[src/rtl/fifo_uart_tx_if.sv]
// Read port between the 16x8 byte FIFO and its UART drain stage.
// The consumer (master) issues fifo_re; the FIFO (slave) answers with empty flag and registered data.
interface fifo_uart_tx_if;
  logic       fifo_re;
  logic       fifo_empty;
  logic [7:0] fifo_data;

  modport master (
    output fifo_re,
    input  fifo_empty,
    input  fifo_data
  );

  modport slave (
    input  fifo_re,
    output fifo_empty,
    output fifo_data
  );
endinterface

[src/rtl/fifo_uart_tx.sv]
// Drains the byte FIFO and serializes each byte as an LSB-first UART frame; FIFO_UART_TX_PARITY_EN adds an even-parity bit.
// Latency: 2 cycles (POP, LOAD) from pop decision to start bit; frame = (10+STOP_BITS-1[+1])*CLKS_PER_BIT cycles.
// Backpressure: pops only when tx_en && !fifo_empty at frame boundaries; a started frame always completes.
module fifo_uart_tx #(
  parameter int CLKS_PER_BIT = 16,
  parameter int STOP_BITS    = 1
) (
  input  logic           clk,
  input  logic           reset,
  input  logic           tx_en,
  fifo_uart_tx_if.master rd,
  output logic           tx,
  output logic           busy,
  output logic           tx_done
);

  localparam int              CW        = $clog2(CLKS_PER_BIT);
  localparam logic [CW-1:0]   BAUD_LAST = CW'(CLKS_PER_BIT - 1);
  localparam logic [CW-1:0]   BAUD_PRE  = CW'(CLKS_PER_BIT - 2);
  localparam logic [2:0]      STOP_LAST = 3'(STOP_BITS - 1);

  typedef enum logic [2:0] {
    IDLE,
    POP,
    LOAD,
    START,
    DATA,
`ifdef FIFO_UART_TX_PARITY_EN
    PARITY,
`endif
    STOP
  } state_t;

  state_t        state;
  logic [CW-1:0] baud_cnt;
  logic [2:0]    bit_idx;
  logic [7:0]    shift_q;
  logic          fifo_re_q;
`ifdef FIFO_UART_TX_PARITY_EN
  logic          parity_q;
`endif

  assign rd.fifo_re = fifo_re_q;

  always_ff @(posedge clk or negedge reset) begin
    if (!reset) begin
      state     <= IDLE;
      baud_cnt  <= '0;
      bit_idx   <= '0;
      shift_q   <= '0;
      fifo_re_q <= 1'b0;
      tx        <= 1'b1;
      busy      <= 1'b0;
      tx_done   <= 1'b0;
`ifdef FIFO_UART_TX_PARITY_EN
      parity_q  <= 1'b0;
`endif
    end else begin
      fifo_re_q <= 1'b0;
      tx_done   <= 1'b0;
      case (state)
        IDLE: begin
          tx   <= 1'b1;
          busy <= 1'b0;
          if (tx_en && !rd.fifo_empty) begin
            state     <= POP;
            fifo_re_q <= 1'b1;
            busy      <= 1'b1;
          end
        end
        POP: state <= LOAD;
        // FIFO data_out is only valid in the cycle after the read strobe.
        LOAD: begin
          shift_q  <= rd.fifo_data;
`ifdef FIFO_UART_TX_PARITY_EN
          parity_q <= ^rd.fifo_data;
`endif
          baud_cnt <= '0;
          tx       <= 1'b0;
          state    <= START;
        end
        START: begin
          if (baud_cnt == BAUD_LAST) begin
            baud_cnt <= '0;
            bit_idx  <= '0;
            tx       <= shift_q[0];
            state    <= DATA;
          end else begin
            baud_cnt <= baud_cnt + 1'b1;
          end
        end
        DATA: begin
          if (baud_cnt == BAUD_LAST) begin
            baud_cnt <= '0;
            shift_q  <= shift_q >> 1;
            if (bit_idx == 3'd7) begin
              bit_idx <= '0;
`ifdef FIFO_UART_TX_PARITY_EN
              tx      <= parity_q;
              state   <= PARITY;
`else
              tx      <= 1'b1;
              state   <= STOP;
`endif
            end else begin
              tx      <= shift_q[1];
              bit_idx <= bit_idx + 1'b1;
            end
          end else begin
            baud_cnt <= baud_cnt + 1'b1;
          end
        end
`ifdef FIFO_UART_TX_PARITY_EN
        PARITY: begin
          if (baud_cnt == BAUD_LAST) begin
            baud_cnt <= '0;
            bit_idx  <= '0;
            tx       <= 1'b1;
            state    <= STOP;
          end else begin
            baud_cnt <= baud_cnt + 1'b1;
          end
        end
`endif
        STOP: begin
          // Registered pulse: raised one cycle early so it lands on the final stop cycle.
          if (bit_idx == STOP_LAST && baud_cnt == BAUD_PRE)
            tx_done <= 1'b1;
          if (baud_cnt == BAUD_LAST) begin
            baud_cnt <= '0;
            if (bit_idx == STOP_LAST) begin
              bit_idx <= '0;
              if (tx_en && !rd.fifo_empty) begin
                state     <= POP;
                fifo_re_q <= 1'b1;
              end else begin
                state <= IDLE;
                busy  <= 1'b0;
              end
            end else begin
              bit_idx <= bit_idx + 1'b1;
            end
          end else begin
            baud_cnt <= baud_cnt + 1'b1;
          end
        end
        default: state <= IDLE;
      endcase
    end
  end

endmodule

[src/flat_wrapper.sv]
// flat-port wrapper written by rule: the top's interface ports become plain ports
module fifo_uart_tx_flat 
#(
  parameter int CLKS_PER_BIT = 16,
  parameter int STOP_BITS    = 1
)
  (clk, reset, tx_en, tx, busy, tx_done, rd_fifo_re, rd_fifo_empty, rd_fifo_data);
  fifo_uart_tx_if rd_i ();
  input  logic clk;
  input  logic reset;
  input  logic tx_en;
  output logic tx;
  output logic busy;
  output logic tx_done;
  output wire logic [$bits(rd_i.fifo_re)-1:0] rd_fifo_re;
  input wire logic [$bits(rd_i.fifo_empty)-1:0] rd_fifo_empty;
  input wire logic [$bits(rd_i.fifo_data)-1:0] rd_fifo_data;
  assign rd_fifo_re = rd_i.fifo_re;
  assign rd_i.fifo_empty = rd_fifo_empty;
  assign rd_i.fifo_data = rd_fifo_data;
  fifo_uart_tx #(.CLKS_PER_BIT(CLKS_PER_BIT), .STOP_BITS(STOP_BITS)) u_core (.clk(clk), .reset(reset), .tx_en(tx_en), .rd(rd_i), .tx(tx), .busy(busy), .tx_done(tx_done));
endmodule
[config.mk]
export PLATFORM = ihp-sg13g2
export DESIGN_NAME = fifo_uart_tx_flat
export DESIGN_NICKNAME = d
export VERILOG_FILES = /design/src/rtl/fifo_uart_tx_if.sv /design/src/rtl/fifo_uart_tx.sv /design/src/flat_wrapper.sv
export SDC_FILE = /design/constraint.sdc
export NUM_CORES = 1
export LEC_CHECK = 0
export BUFFER_PORTS_ARGS = -buffer_cell sg13g2_buf_2
export CORE_UTILIZATION = 57
export DETAILED_ROUTE_END_ITERATION = 10
export PLACE_DENSITY = 0.89
export SLEW_MARGIN = 30
export SYNTH_ARGS = -nofsm -noshare
export SYNTH_HDL_FRONTEND = slang
export SYNTH_SLANG_ARGS = --single-unit
[constraint.sdc]
create_clock -name clk -period 1.48 [get_ports clk]
set_clock_uncertainty 0.1 [all_clocks]
set_input_delay 0.222 -clock clk [delete_from_list [all_inputs] [get_ports clk]]
set_output_delay 0.222 -clock clk [all_outputs]
set_load 0.005 [all_outputs]
Yosys cells after proc, flatten, opt, wreduce, memory -nomap -nowiden
Cells that the tools add are included.
{"block": "op_classes", "mux": 32, "add_sub_neg": 2, "eq_ne": 15, "n_reduce_logical": 16}
{"cell": "two-way mux 3 bit", "n": 11}
{"cell": "case mux 3 bit (6 select lines)", "n": 1}
{"cell": "case mux 8 bit (2 select lines)", "n": 1}
{"cell": "two-way mux 1 bit", "n": 12}
{"cell": "inequality test 2 x 1 -> 1 bit, second input constant", "n": 6}
{"cell": "== test 3 bit, second input constant", "n": 3}
{"cell": "case mux 3 bit (3 select lines)", "n": 1}
{"cell": "== test 4 bit, second input constant", "n": 2}
{"cell": "two-way mux 8 bit", "n": 1}
{"cell": "case mux 4 bit (2 select lines)", "n": 1}
{"cell": "AND reduction 4 bit", "n": 2}
{"cell": "== test 3 x 2 -> 1 bit, second input constant", "n": 2}
{"cell": "zero test 3 bit", "n": 2}
{"cell": "AND reduction 6 bit", "n": 1}
{"cell": "nonzero test 2 bit", "n": 3}
{"cell": "adder 4 x 1 -> 4 bit, second input constant", "n": 1}
{"cell": "two-way mux 4 bit", "n": 1}
{"cell": "case mux 1 bit (2 select lines)", "n": 2}
{"cell": "case mux 1 bit (4 select lines)", "n": 1}
{"cell": "nonzero test 4 bit", "n": 1}
{"cell": "adder 3 x 1 -> 3 bit, second input constant", "n": 1}
{"cell": "== test 3 x 1 -> 1 bit, second input constant", "n": 1}
{"cell": "AND reduction 3 bit", "n": 1}
{"cell": "nonzero test 3 bit", "n": 1}
{"cell": "5 further kinds", "n": 6}
{"block": "word_totals", "regBits": 22, "word_cells": 73, "output_inout_bits": 4, "inputBits": 12}

Logic depth before layout (Yosys ltp)
Gate-level depths: netlist of run 1.
{"block": "depth", "depth_word": 6, "ltp_mapped": 7, "mapped_depth_nobuf": 4}

Worst setup path before layout of run 1
Ideal clock, no wire load.
{"block": "synth_timing", "path_kind": "reg2reg", "from": "reg u_core.baud_cnt[0]", "to": "reg u_core.shift_q[0]", "path_stages_with_launch": 8, "slack_ps": 417, "required_ps": 1252, "path_buffers": 3, "t_arrival_ps": 835, "period_less_slack_ps": 1063, "setup_time_ps": 128, "cell_sequence": "dfrbpq_1 buf_8 and4_1 buf_2 a21oi_1 or2_1 buf_2 a22oi_1"}
{"block": "synth_via", "elab_chain_cells": 3}
{"element": "start, declared", "line": "fifo_uart_tx.sv:35", "rtl": "logic [CW-1:0] baud_cnt;"}
{"element": "start signal, assigned", "line": "fifo_uart_tx.sv:89", "rtl": "baud_cnt <= baud_cnt + 1'b1;"}
{"element": "start signal, assigned", "line": "fifo_uart_tx.sv:110", "rtl": "baud_cnt <= baud_cnt + 1'b1;"}
{"element": "start signal, assigned", "line": "fifo_uart_tx.sv:144", "rtl": "baud_cnt <= baud_cnt + 1'b1;"}
{"element": "== test 4 bit", "line": "fifo_uart_tx.sv:93", "rtl": "if (baud_cnt == BAUD_LAST) begin"}
{"element": "inequality test 2 x 1 -> 1 bit (no line)"}
{"element": "AND reduction 2 bit (no line)"}
{"element": "end signal, assigned", "line": "fifo_uart_tx.sv:74", "rtl": "shift_q <= rd.fifo_data;"}
{"element": "end signal, assigned", "line": "fifo_uart_tx.sv:95", "rtl": "shift_q <= shift_q >> 1;"}
{"element": "end, declared", "line": "fifo_uart_tx.sv:37", "rtl": "logic [7:0] shift_q;"}
Every way passes these cells.
A chain may end at the register's enable or synchronous reset.

Worst setup path after layout of run 1
{"block": "layout_timing", "from": "reg u_core.baud_cnt[2]", "to": "reg u_core.fifo_re_q (netlist: u_core.rd.fifo_re)"}
{"block": "layout_via", "elab_chain_cells": 3}
{"element": "== test 4 bit", "line": "fifo_uart_tx.sv:129", "rtl": "if (baud_cnt == BAUD_LAST) begin"}
{"element": "two-way mux 1 bit", "line": "fifo_uart_tx.sv:129"}
{"element": "case mux 1 bit (2 select lines)", "line": "fifo_uart_tx.sv:61", "rtl": "case (state)"}
{"element": "end signal, assigned", "line": "fifo_uart_tx.sv:59", "rtl": "fifo_re_q <= 1'b0;"}
{"element": "end signal, assigned", "line": "fifo_uart_tx.sv:67", "rtl": "fifo_re_q <= 1'b1;"}
{"element": "end signal, assigned", "line": "fifo_uart_tx.sv:135", "rtl": "fifo_re_q <= 1'b1;"}
{"element": "end, declared", "line": "fifo_uart_tx.sv:38", "rtl": "logic fifo_re_q;"}
Every way passes these cells.

==> summary.txt, run 1 <==
Timing
  • Pins over their fanout limit: 0
  • Period minus WS final: approximately 1.3 ns
  • Setup TNS: 0 ns
  • Unrepaired setup endpoints after global routing: no
  • Setup violators final: 0
  • Pins Over Slew Limit: 0
  • Post-route worst setup slack: about 0.21 ns
  • Fmax: roughly 800 MHz
  • Slew HR: 89.90%
  • Hold Worst Slack: 0.1354 ns
  • Hold Fails Final Rpt: 0
  • Final period utilization: 86.13%
  • Worst-margin pin slew: 0.2533 ns

GRT
  • Total track usage: 6.882%
  • Antenna violations before repair: 0
  • First-pass GRT wire length: between 7000 and 8000 um
  • Vias in the first global route: 1195
  • Congestion Overflow GR: 0
  • Pin count of the biggest net entering global routing: 9

Critical path
  • CP Launch Type: flop
  • CP Max Fanout: 7
  • Worst Setup End Kind: flop
  • CP required: 1.47 ns
  • Critical path class: reg2reg
  • Critical path arrival: 1.26 ns

Layout
  • Final Util: 65.12%
  • Most frequent cells in the layout: o21ai_1, dfrbpq_1, buf_2
  • Share of layout cells above drive strength 1: between 10% and 20%
  • Ant. Diodes: 0
  • Fin cells: 179
  • # fillers: between 150 and 200
  • Area of the multi-input gates: 0.001018 mm2
  • P&R area growth vs syn: 8.334%
  • FF+latch area: ~0.0011 mm2
  • Fin nets: 191
  • Most common cell after layout, fill and taps aside: o21ai_1

Yosys
  • Post-synthesis simple-gate area fraction: 20.96%
  • Register bit total from synthesis: 22
  • Xor/xnor share of the synthesized area: 0.6350%
  • Sequential fraction of the synthesis area: between 40 and 50%
  • Post-synthesis compound-gate area fraction: 21.33%
  • Multiplexer share of the synthesized area: between 1.5 and 2%
  • Cell Area, Synth: 0.002286 mm2
  • Synthesized net count: ~160
  • Synth unique cells: 26
  • Yosys warns: 1
  • Largest family of logic cells by synthesized area: compound AO/OA/AOI/OAI gates
  • Mapped Cells: 152
  • Avg Synthesized Cell Area: 15.04 um2
  • Top_reg_cell synth: dfrbpq_1

Routing
  • DR vias/cell: 6.620
  • Final WL: 4131 um
  • Drt drc: 0
  • Initial DRC Count: 158
  • Post-route ant nets: 0
  • DR vias: roughly 1200
  • Routed len/inst: approximately 23 um
  • First drt pass iteration count: 4

Floorplan
  • Core area: 0.003803 mm2
  • Die Ht: 98.33 um
  • I/O pins: 16
  • Die Wd: approximately 100 um
  • Die area: between 0.009 and 0.01 mm2
  • Tap Count: 0
  • Row cnt: 16
  • Starting Density: ~60%

Power and ir drop
  • P per Cell Area: 763.3 mW/mm2
  • Power share of the combinational group: 27.5%
  • Maximum vdd ir drop: around 0.0056 V
  • Sequential Power Share: 62.1%
  • Clock share of power: between 10% and 20%
  • P_sw: 0.0005355 W
  • Sw Share: 28.33%
  • Leakage: ~94 nW
  • Int Power: 0.001355 W

Place
  • Inst Count DP: 172
  • GP Congestion: approximately 0.47
  • Hpwl dp: 3189 um
  • Port Buffer Count: 15
  • Dpl ws: 0.2413 ns

Clock network
  • Skew-Pair Late Insertion Delay: 0.20 ns
  • CTS Sinks: 22
  • CTS clk-pin slew, worst paths: 0.07 ns
  • Post-CTS Setup Inserts: 0
  • H-tree levels: 2
  • CTS tree: built
  • Post-cts gate resize count: 0
  • Clk buf depth: 2
  • Root Buffer: buf_2
  • Hold-fix buffers at CTS: 0
  • Cts bufs inserted: 5

Flow run
  • Max-Cap Viols: 0

Run status
  • Status: finished, final reports clean

Hold path
  • HP Class: in2reg
==> cell usage after synthesis (all sizes together) (2+ instances only) <==
master,number,area (um2)
a21oi,8,72.58
a221oi,6,87.09
a22oi,11,119.3
and2,3,27.22
buf,9,103.4
dfrbpq,22,1078
inv,16,87.09
mux2,2,36.29
nand2,11,83.46
nand2b,11,99.79
nand3,5,45.36
nand4,3,32.66
nor2,10,76.20
nor2b,3,30.84
nor3,4,36.29
o21ai,23,208.7
==> critical path, stage by stage (launching register included) <==
cell and delay [ns]:
dfrbpq_1 0.25, and4_1 0.24, buf_1 0.17, nand2_1 0.15, o21ai_1 0.14, and2_1 0.11
==> power groups by stage <==
stage	Clock (W)	Sequential, W	Combinational, W
after floorplan	0	0.00115	0.000427
after detailed placement	0	0.00119	0.000514
after global placement	0	0.00118	0.000490
final	0.000196	0.00117	0.000521
after global routing	0.000222	0.00119	0.000596
after CTS	0.000200	0.00117	0.000517
==> per-stage QoR <==
step / total power, W / instance area [um2]
after detailed placement: 0.001702 / 2420
after global placement: 0.001672 / 2420
after floorplan: 0.001574 / 2286
final: 0.001890 / 2477
after global routing: 0.002008 / 2477
after CTS: 0.001892 / 2477
==> kinds of logic (layout without fill, tap and decap cells) <==
family | count (synthesis) | count (layout)
xor gates and xnor gates | 1 | 1
AOI/OAI and AO/OA | 48 | 48
muxes | 2 | 2
DFF | 22 | 22
buffers and inverters | 25 | 52
and+or+nand+nor | 54 | 54
==> per-layer routing <==
layer | part of all wire (%) | wire length (um) | vias up | track usage (%)
Metal1 | - | - | 604 | -
Metal2 | 50 | 2046 | 499 | 18.36
Metal3 | 40 | 1664 | 82 | 9.710
Metal4 | 10 | 421 | 0 | 0.6743
Metal5 | 0 | 0 | - | 0
==> layout make-up <==
cell class | instances | share of cell area (%)
multi-input combinational | 105 | 41.10
clock inverter | 2 | 0.4396
inverter | 16 | 3.516
timing repair buffer | 29 | 9.597
clock buffer | 5 | 1.831
sequential | 22 | 43.52
==> registers in the layout, indices dropped and copies added, names as in the netlist <==
name,flops
u_core.rd.fifo_re,1
u_core.baud_cnt,4
u_core.busy,1
u_core.state,3
u_core.tx,1
u_core.bit_idx,3
u_core.tx_done,1
u_core.shift_q,8
==> worst paths after layout <==
path,cells after the start,startpoint,to,slack (ns)
max,5,u_core.baud_cnt[2]$_DFFE_PN0P_,u_core.rd.fifo_re$_DFF_PN0_,0.21
min,3,rd_fifo_data[7],u_core.shift_q[7]$_DFFE_PN0P_,0.14
max reg2reg,5,u_core.baud_cnt[2]$_DFFE_PN0P_,u_core.rd.fifo_re$_DFF_PN0_,0.21
min reg2reg,2,u_core.busy$_DFFE_PN0P_,u_core.busy$_DFFE_PN0P_,0.20
max in group asynchronous,2,reset,u_core.state[1]$_DFFE_PN0P_,0.89
min in group asynchronous,2,reset,u_core.shift_q[5]$_DFFE_PN0P_,0.30
No activity file was read; power rests on OpenSTA's default activity.
==> inputs of run 2 (changes only) <==
- ABC_AREA: not set -> 1
- CORE_AREA: not set -> 18 18 81 84
- CORE_UTILIZATION: 57 -> not set
- DIE_AREA: not set -> 0 0 99 102
- PLACE_DENSITY: 0.89 -> 0.88
==> summary.txt, run 2 <==
GRT
  • Vias in the first global route: 1054
  • Congestion Overflow GR: 0
  • Total track usage: 5.642%
  • First-pass GRT wire length: 6206 um
  • Antenna violations before repair: 0
  • Pin count of the biggest net entering global routing: 9

Yosys
  • Largest family of logic cells by synthesized area: simple AND/OR/NAND/NOR gates
  • Multiplexer share of the synthesized area: 0%
  • Sequential fraction of the synthesis area: 49.38%
  • Cell Area, Synth: 0.002183 mm2
  • Register bit total from synthesis: 22
  • Synthesized net count: 169
  • Area share of the largest cell type after synthesis: 49.38%
  • Mapped Cells: roughly 160
  • Yosys warns: 1
  • Top_reg_cell synth: dfrbpq_1
  • Synth unique cells: 22
  • Count leader, synth: nand2_1
  • Cell taking the most area after synthesis: dfrbpq_1
  • Most frequent cells after synthesis: nand2_1, dfrbpq_1, inv_1, nor2_1, o21ai_1
  • Xor/xnor share of the synthesized area: 0%
  • Post-synthesis compound-gate area fraction: 15.54%
  • Avg Synthesized Cell Area: 13.90 um2
  • Post-synthesis simple-gate area fraction: 27.43%
  • Largest cells by area after synthesis: dfrbpq_1, nand2_1, o21ai_1

Timing
  • Setup violators final: 0
  • Worst-margin pin slew: 0.3618 ns
  • Fmax: 779.1 MHz
  • Hold Fails Final Rpt: 0
  • Period minus WS final: roughly 1.3 ns
  • Final period utilization: 86.73%
  • Setup TNS: 0 ns
  • Pins Over Slew Limit: 0
  • Pins over their fanout limit: 0
  • Unrepaired setup endpoints after global routing: no
  • Post-route worst setup slack: 0.1964 ns
  • Slew HR: 85.57%

Routing
  • Routed len/inst: 20.06 um
  • DR vias: 1121
  • Drt drc: 0
  • Post-route ant nets: 0
  • Final WL: 3671 um
  • First drt pass iteration count: 4
  • Initial DRC Count: 114
  • DR vias/cell: 6.126

Floorplan
  • Die Ht: 102 um
  • I/O pins: 16
  • Core area: 0.004010 mm2
  • Tap Count: 0
  • Die area: 0.01010 mm2
  • Die Wd: 99 um
  • Row cnt: 17
  • Starting Density: a little over half

Clock network
  • CTS clk-pin slew, worst paths: 0.07 ns
  • Skew-Pair Late Insertion Delay: about 0.20 ns
  • CTS Sinks: 22
  • H-tree levels: 2
  • Hold-fix buffers at CTS: 0
  • Cts bufs inserted: 5
  • CTS tree: built
  • Post-CTS Setup Inserts: 0
  • Clk buf depth: 2
  • Post-cts gate resize count: 0
  • Root Buffer: buf_2

Critical path
  • CP peak stage delay: 0.31 ns
  • FF-to-FF path depth: 6
  • Buf/Inv on CP: 1
  • Worst Setup End Kind: flop
  • Critical path arrival: between 1 and 1.5 ns
  • CP Launch Type: flop
  • CP Max Fanout: 7
  • Setup crit start: u_core.state[1]$_DFFE_PN0P_
  • R2r endpoint: u_core.shift_q[1]$_DFFE_PN0P_
  • Critical Path, Cell by Cell: nor2_2, nand2_2, o21ai_1, buf_1, nor2_1, a21oi_1
  • Critical path class: reg2reg
  • FF-to-FF Start: u_core.state[1]$_DFFE_PN0P_
  • End of the critical path: u_core.shift_q[1]$_DFFE_PN0P_
  • Slowest-stage cell, CP: o21ai_1
  • Cell count along the critical path: 6
  • CP required: 1.45 ns
  • R2R Setup Slk: ~0.20 ns
  • CP delay by family, top: compound AO/OA/AOI/OAI gates

Layout
  • Final Util: 59.91%
  • # fillers: between 200 and 250
  • Top flop regs: u_core.shift_q (8), u_core.baud_cnt (4)
  • Top reg by flops: u_core.shift_q
  • Most common cell after layout, fill and taps aside: nand2_1
  • P&R area growth vs syn: 10.06%
  • Max reg flops: 8
  • Fin cells: ~180
  • Fin nets: 195
  • Ant. Diodes: 0
  • Fin area: 0.002402 mm2
  • Share of layout cells above drive strength 1: 15.30%
  • Most frequent cells in the layout: nand2_1, inv_1, dfrbpq_1

Power and ir drop
  • P per Cell Area: between 400 and 500 mW/mm2
  • Leakage: 108.8 nW
  • Maximum vdd ir drop: 0.004761 V

Place
  • Port Buffer Count: 15
  • Dpl ws: 0.2324 ns
  • Inst Count DP: 176
  • Post-Place Cell Area: 0.002346 mm2
  • Hpwl dp: about 3000 um
  • GP Congestion: 0.4709

Run status
  • Status: finished, final reports clean

Hold path
  • HP Class: in2reg

Flow run
  • Max-Cap Viols: 0
[run 2: layout make-up]
cell class | instances | area, um2 | share of cell area (%)
clock buffers | 5 | 45.36 | 1.888
repair buffers | 22 | 203.2 | 8.459
multi-input cells | 109 | 938.0 | 39.05
clock inverters | 2 | 10.89 | 0.4532
inverters | 23 | 127.0 | 5.287
flip-flops and latches | 22 | 1078 | 44.86
[run 2: power breakdown]
group          total (W)  internal [W]  switching [W]
combinational  0.0000322     0.0000163      0.0000159
sequential      0.000792      0.000789     0.00000318
clock           0.000191     0.0000715       0.000119
total            0.00102      0.000877       0.000138
[run 2: cell families after synthesis]
| family | count (synthesis) |
|---|---|
| and+or+nand+nor | 74 |
| AOI/OAI and AO/OA | 35 |
| buffers and inverters | 26 |
| DFF | 22 |
[run 2: how the worst min path moves through the flow]
stage / start / end / slack, ns / depth (start not counted)
finish: rd_fifo_data[7] / u_core.shift_q[7]$_DFFE_PN0P_ / 0.1 / 3
floorplan: u_core.tx$_DFFE_PN1P_ / u_core.tx$_DFFE_PN1P_ / 0.17 / 2
global route: rd_fifo_data[7] / u_core.shift_q[7]$_DFFE_PN0P_ / 0.07 / 3
CTS: rd_fifo_data[7] / u_core.shift_q[7]$_DFFE_PN0P_ / 0.09 / 3
detailed placement: u_core.busy$_DFFE_PN0P_ / u_core.busy$_DFFE_PN0P_ / 0.19 / 2
global placement: u_core.baud_cnt[2]$_DFFE_PN0P_ / u_core.baud_cnt[2]$_DFFE_PN0P_ / 0.19 / 2
[run 2: worst register-to-register path: stages (launching register included)]
cell and delay (ns):
dfrbpq_1 0.25, nor2_2 0.15, nand2_2 0.07, o21ai_1 0.31, buf_1 0.17, nor2_1 0.04
a21oi_1 0.06
[run 2: per-stage QoR]
step                      total power (W)  hold slack, ns
after floorplan                 0.0008177          0.1734
after global placement          0.0008370          0.1874
after detailed placement        0.0008385          0.1889
after CTS                        0.001025         0.08657
after global routing             0.001050         0.07391
final                            0.001015         0.09685
[run 2: per-layer routing]
| metal | part of all wire, % | routed length [um] | track usage [%] | vias to the layer above |
|---|---|---|---|---|
| Metal5 | 0 | 0 | 0 | - |
| Metal4 | 8.8 | 322 | 0.4231 | 0 |
| Metal3 | 38 | 1407 | 7.655 | 67 |
| Metal2 | 53 | 1942 | 15.33 | 478 |
| Metal1 | - | - | - | 576 |
==> inputs of run 3 (changes only) <==
- CORE_AREA: 18 18 81 84 -> 20 20 83 86
- DIE_AREA: 0 0 99 102 -> 0 0 103 106
==> summary.txt, run 3 (synthesized netlist as in run 2, its figures left out) <==
Critical path
  • Slowest-stage cell, CP: o21ai_1
  • Worst Setup End Kind: flop
  • CP peak stage delay: 0.25 ns
  • Critical path arrival: roughly 1.2 ns
  • R2r endpoint: u_core.shift_q[0]$_DFFE_PN0P_
  • Cell count along the critical path: 7
  • FF-to-FF Start: u_core.baud_cnt[3]$_DFFE_PN0P_
  • Critical Path, Cell by Cell: nand2_1, nor2_2, inv_1, o21ai_1, buf_2, nor2_1, a21oi_1
  • CP required: 1.44 ns
  • CP Launch Type: flop
  • FF-to-FF path depth: 7
  • Buf/Inv on CP: 2
  • End of the critical path: u_core.shift_q[0]$_DFFE_PN0P_
  • Setup crit start: u_core.baud_cnt[3]$_DFFE_PN0P_
  • R2R Setup Slk: roughly 0.19 ns
  • Critical path class: reg2reg
  • CP Max Fanout: 7
  • CP delay by family, top: compound AO/OA/AOI/OAI gates

Timing
  • Setup violators final: 0
  • Final period utilization: 86.93%
  • Slew HR: 86.78%
  • Unrepaired setup endpoints after global routing: no
  • Pins over their fanout limit: 0
  • Fmax: 777.3 MHz
  • Hold Fails Final Rpt: 0
  • Worst-margin pin slew: between 0.3 and 0.4 ns
  • Period minus WS final: ~1.3 ns
  • Setup TNS: 0 ns
  • Pins Over Slew Limit: 0

Floorplan
  • I/O pins: 16
  • Starting Density: 57.84%
  • Die Wd: 103 um
  • Die area: 0.01092 mm2
  • Core area: between 0.003 and 0.004 mm2
  • Die Ht: 106 um
  • Row cnt: 16
  • Tap Count: 0

Layout
  • Max reg flops: 8
  • Ant. Diodes: 0
  • Fin nets: 194
  • Most common cell after layout, fill and taps aside: nand2_1
  • Final Util: 63.13%
  • Most frequent cells in the layout: nand2_1, inv_1, buf_2, dfrbpq_1, nor2_1
  • Top reg by flops: u_core.shift_q
  • Share of layout cells above drive strength 1: 15.93%
  • Top flop regs: u_core.shift_q (8), u_core.baud_cnt (4)
  • P&R area growth vs syn: 9.144%

Routing
  • Metal3 wire len: about 1300 um
  • Wl on Metal2: 1973 um
  • DR vias/cell: 5.648
  • Post-route ant nets: 0
  • DR WL Metal4: 45 um
  • Final WL: 3331 um
  • Drt drc: 0
  • Routed len/inst: 18.30 um
  • First drt pass iteration count: 4
  • DR vias: 1028
  • Initial DRC Count: between 60 and 70

GRT
  • Congestion Overflow GR: 0
  • Pin count of the biggest net entering global routing: 9
  • Vias in the first global route: roughly 1000
  • First-pass GRT wire length: 5551 um
  • Total track usage: between 4 and 5%
  • Antenna violations before repair: 0

Clock network
  • H-tree levels: 2
  • Clk buf depth: 2
  • Root Buffer: buf_2
  • CTS clk-pin slew, worst paths: 0.07 ns
  • Hold-fix buffers at CTS: 0
  • CTS Sinks: 22
  • Skew-Pair Late Insertion Delay: 0.19 ns
  • CTS tree: built
  • Cts bufs inserted: 5
  • Post-cts gate resize count: 0
  • Post-CTS Setup Inserts: 0

Power and ir drop
  • Sw Share: 13.52%
  • Clock share of power: 18.7%
  • Tot Pwr: 0.001014 W
  • Power share of the combinational group: under 10%
  • P_sw: 0.0001371 W
  • Sequential Power Share: between 70% and 80%
  • Leakage: 97.14 nW
  • Int Power: 0.0008768 W
  • P per Cell Area: 425.6 mW/mm2
  • Maximum vdd ir drop: 0.005656 V

Place
  • GP Congestion: 0.4531
  • Hpwl dp: 2641 um
  • Port Buffer Count: 15

Run status
  • Status: finished, final reports clean

Hold path
  • Hold_sp: rd_fifo_data[7]
  • HP Class: in2reg

Flow run
  • Max-Cap Viols: 0
## run 3: layout make-up
cell class | instances | area (um2)
multi-input cells | 109 | 938.0
clock inverters | 2 | 10.89
flip-flops and latches | 22 | 1078
fillers | 200 | 1392
repair buffers | 21 | 183.3
inverters | 23 | 127.0
clock buffers | 5 | 45.36
## run 3: worst min-delay path by stage
| stage | to | slack, ns | depth (start not counted) |
|---|---|---|---|
| after floorplan | u_core.tx$_DFFE_PN1P_ | 0.17 | 2 |
| after global placement | u_core.busy$_DFFE_PN0P_ | 0.19 | 2 |
| after detailed placement | u_core.baud_cnt[2]$_DFFE_PN0P_ | 0.19 | 2 |
| after CTS | u_core.shift_q[7]$_DFFE_PN0P_ | 0.1 | 3 |
| after global routing | u_core.shift_q[7]$_DFFE_PN0P_ | 0.10 | 3 |
| final | u_core.shift_q[7]$_DFFE_PN0P_ | 0.11 | 3 |
## run 3: power by group through the flow
stage	Sequential [W]	Combinational [W]	Clock (W)
5_1_grt	0.000791	0.0000366	0.000213
6_report	0.000792	0.0000324	0.000189
3_5_place_dp	0.000806	0.0000324	0
3_3_place_gp	0.000806	0.0000317	0
2_1_floorplan	0.000805	0.0000125	0
4_1_cts	0.000792	0.0000327	0.000195
## run 3: metrics by stage
stage | hold WS (ns) | instances | instance area (um2) | setup WS [ns]
after floorplan | 0.1734 | 157 | 2183 | 0.4521
after global placement | 0.1878 | 175 | 2326 | 0.3113
after detailed placement | 0.1918 | 175 | 2326 | 0.2440
after CTS | 0.09824 | 182 | 2382 | 0.2006
after global routing | 0.1037 | 182 | 2382 | 0.09937
final | 0.1101 | 182 | 2382 | 0.1934
## run 3: worst register-to-register path, delay by kind of cell (launching register included)
kind,cells,stage delay [ns]
simple gates,3,0.27
buf+inv,2,0.27
compound gates,2,0.32
flops,1,0.20
## run 3: metal layers
| layer | up-vias | part of all wire (%) | GRT usage, % |
|---|---|---|---|
| Metal5 | - | 0 | 0 |
| Metal4 | 0 | 1.4 | 0 |
| Metal3 | 12 | 39 | 6.485 |
| Metal2 | 444 | 59 | 12.74 |
| Metal1 | 572 | - | - |
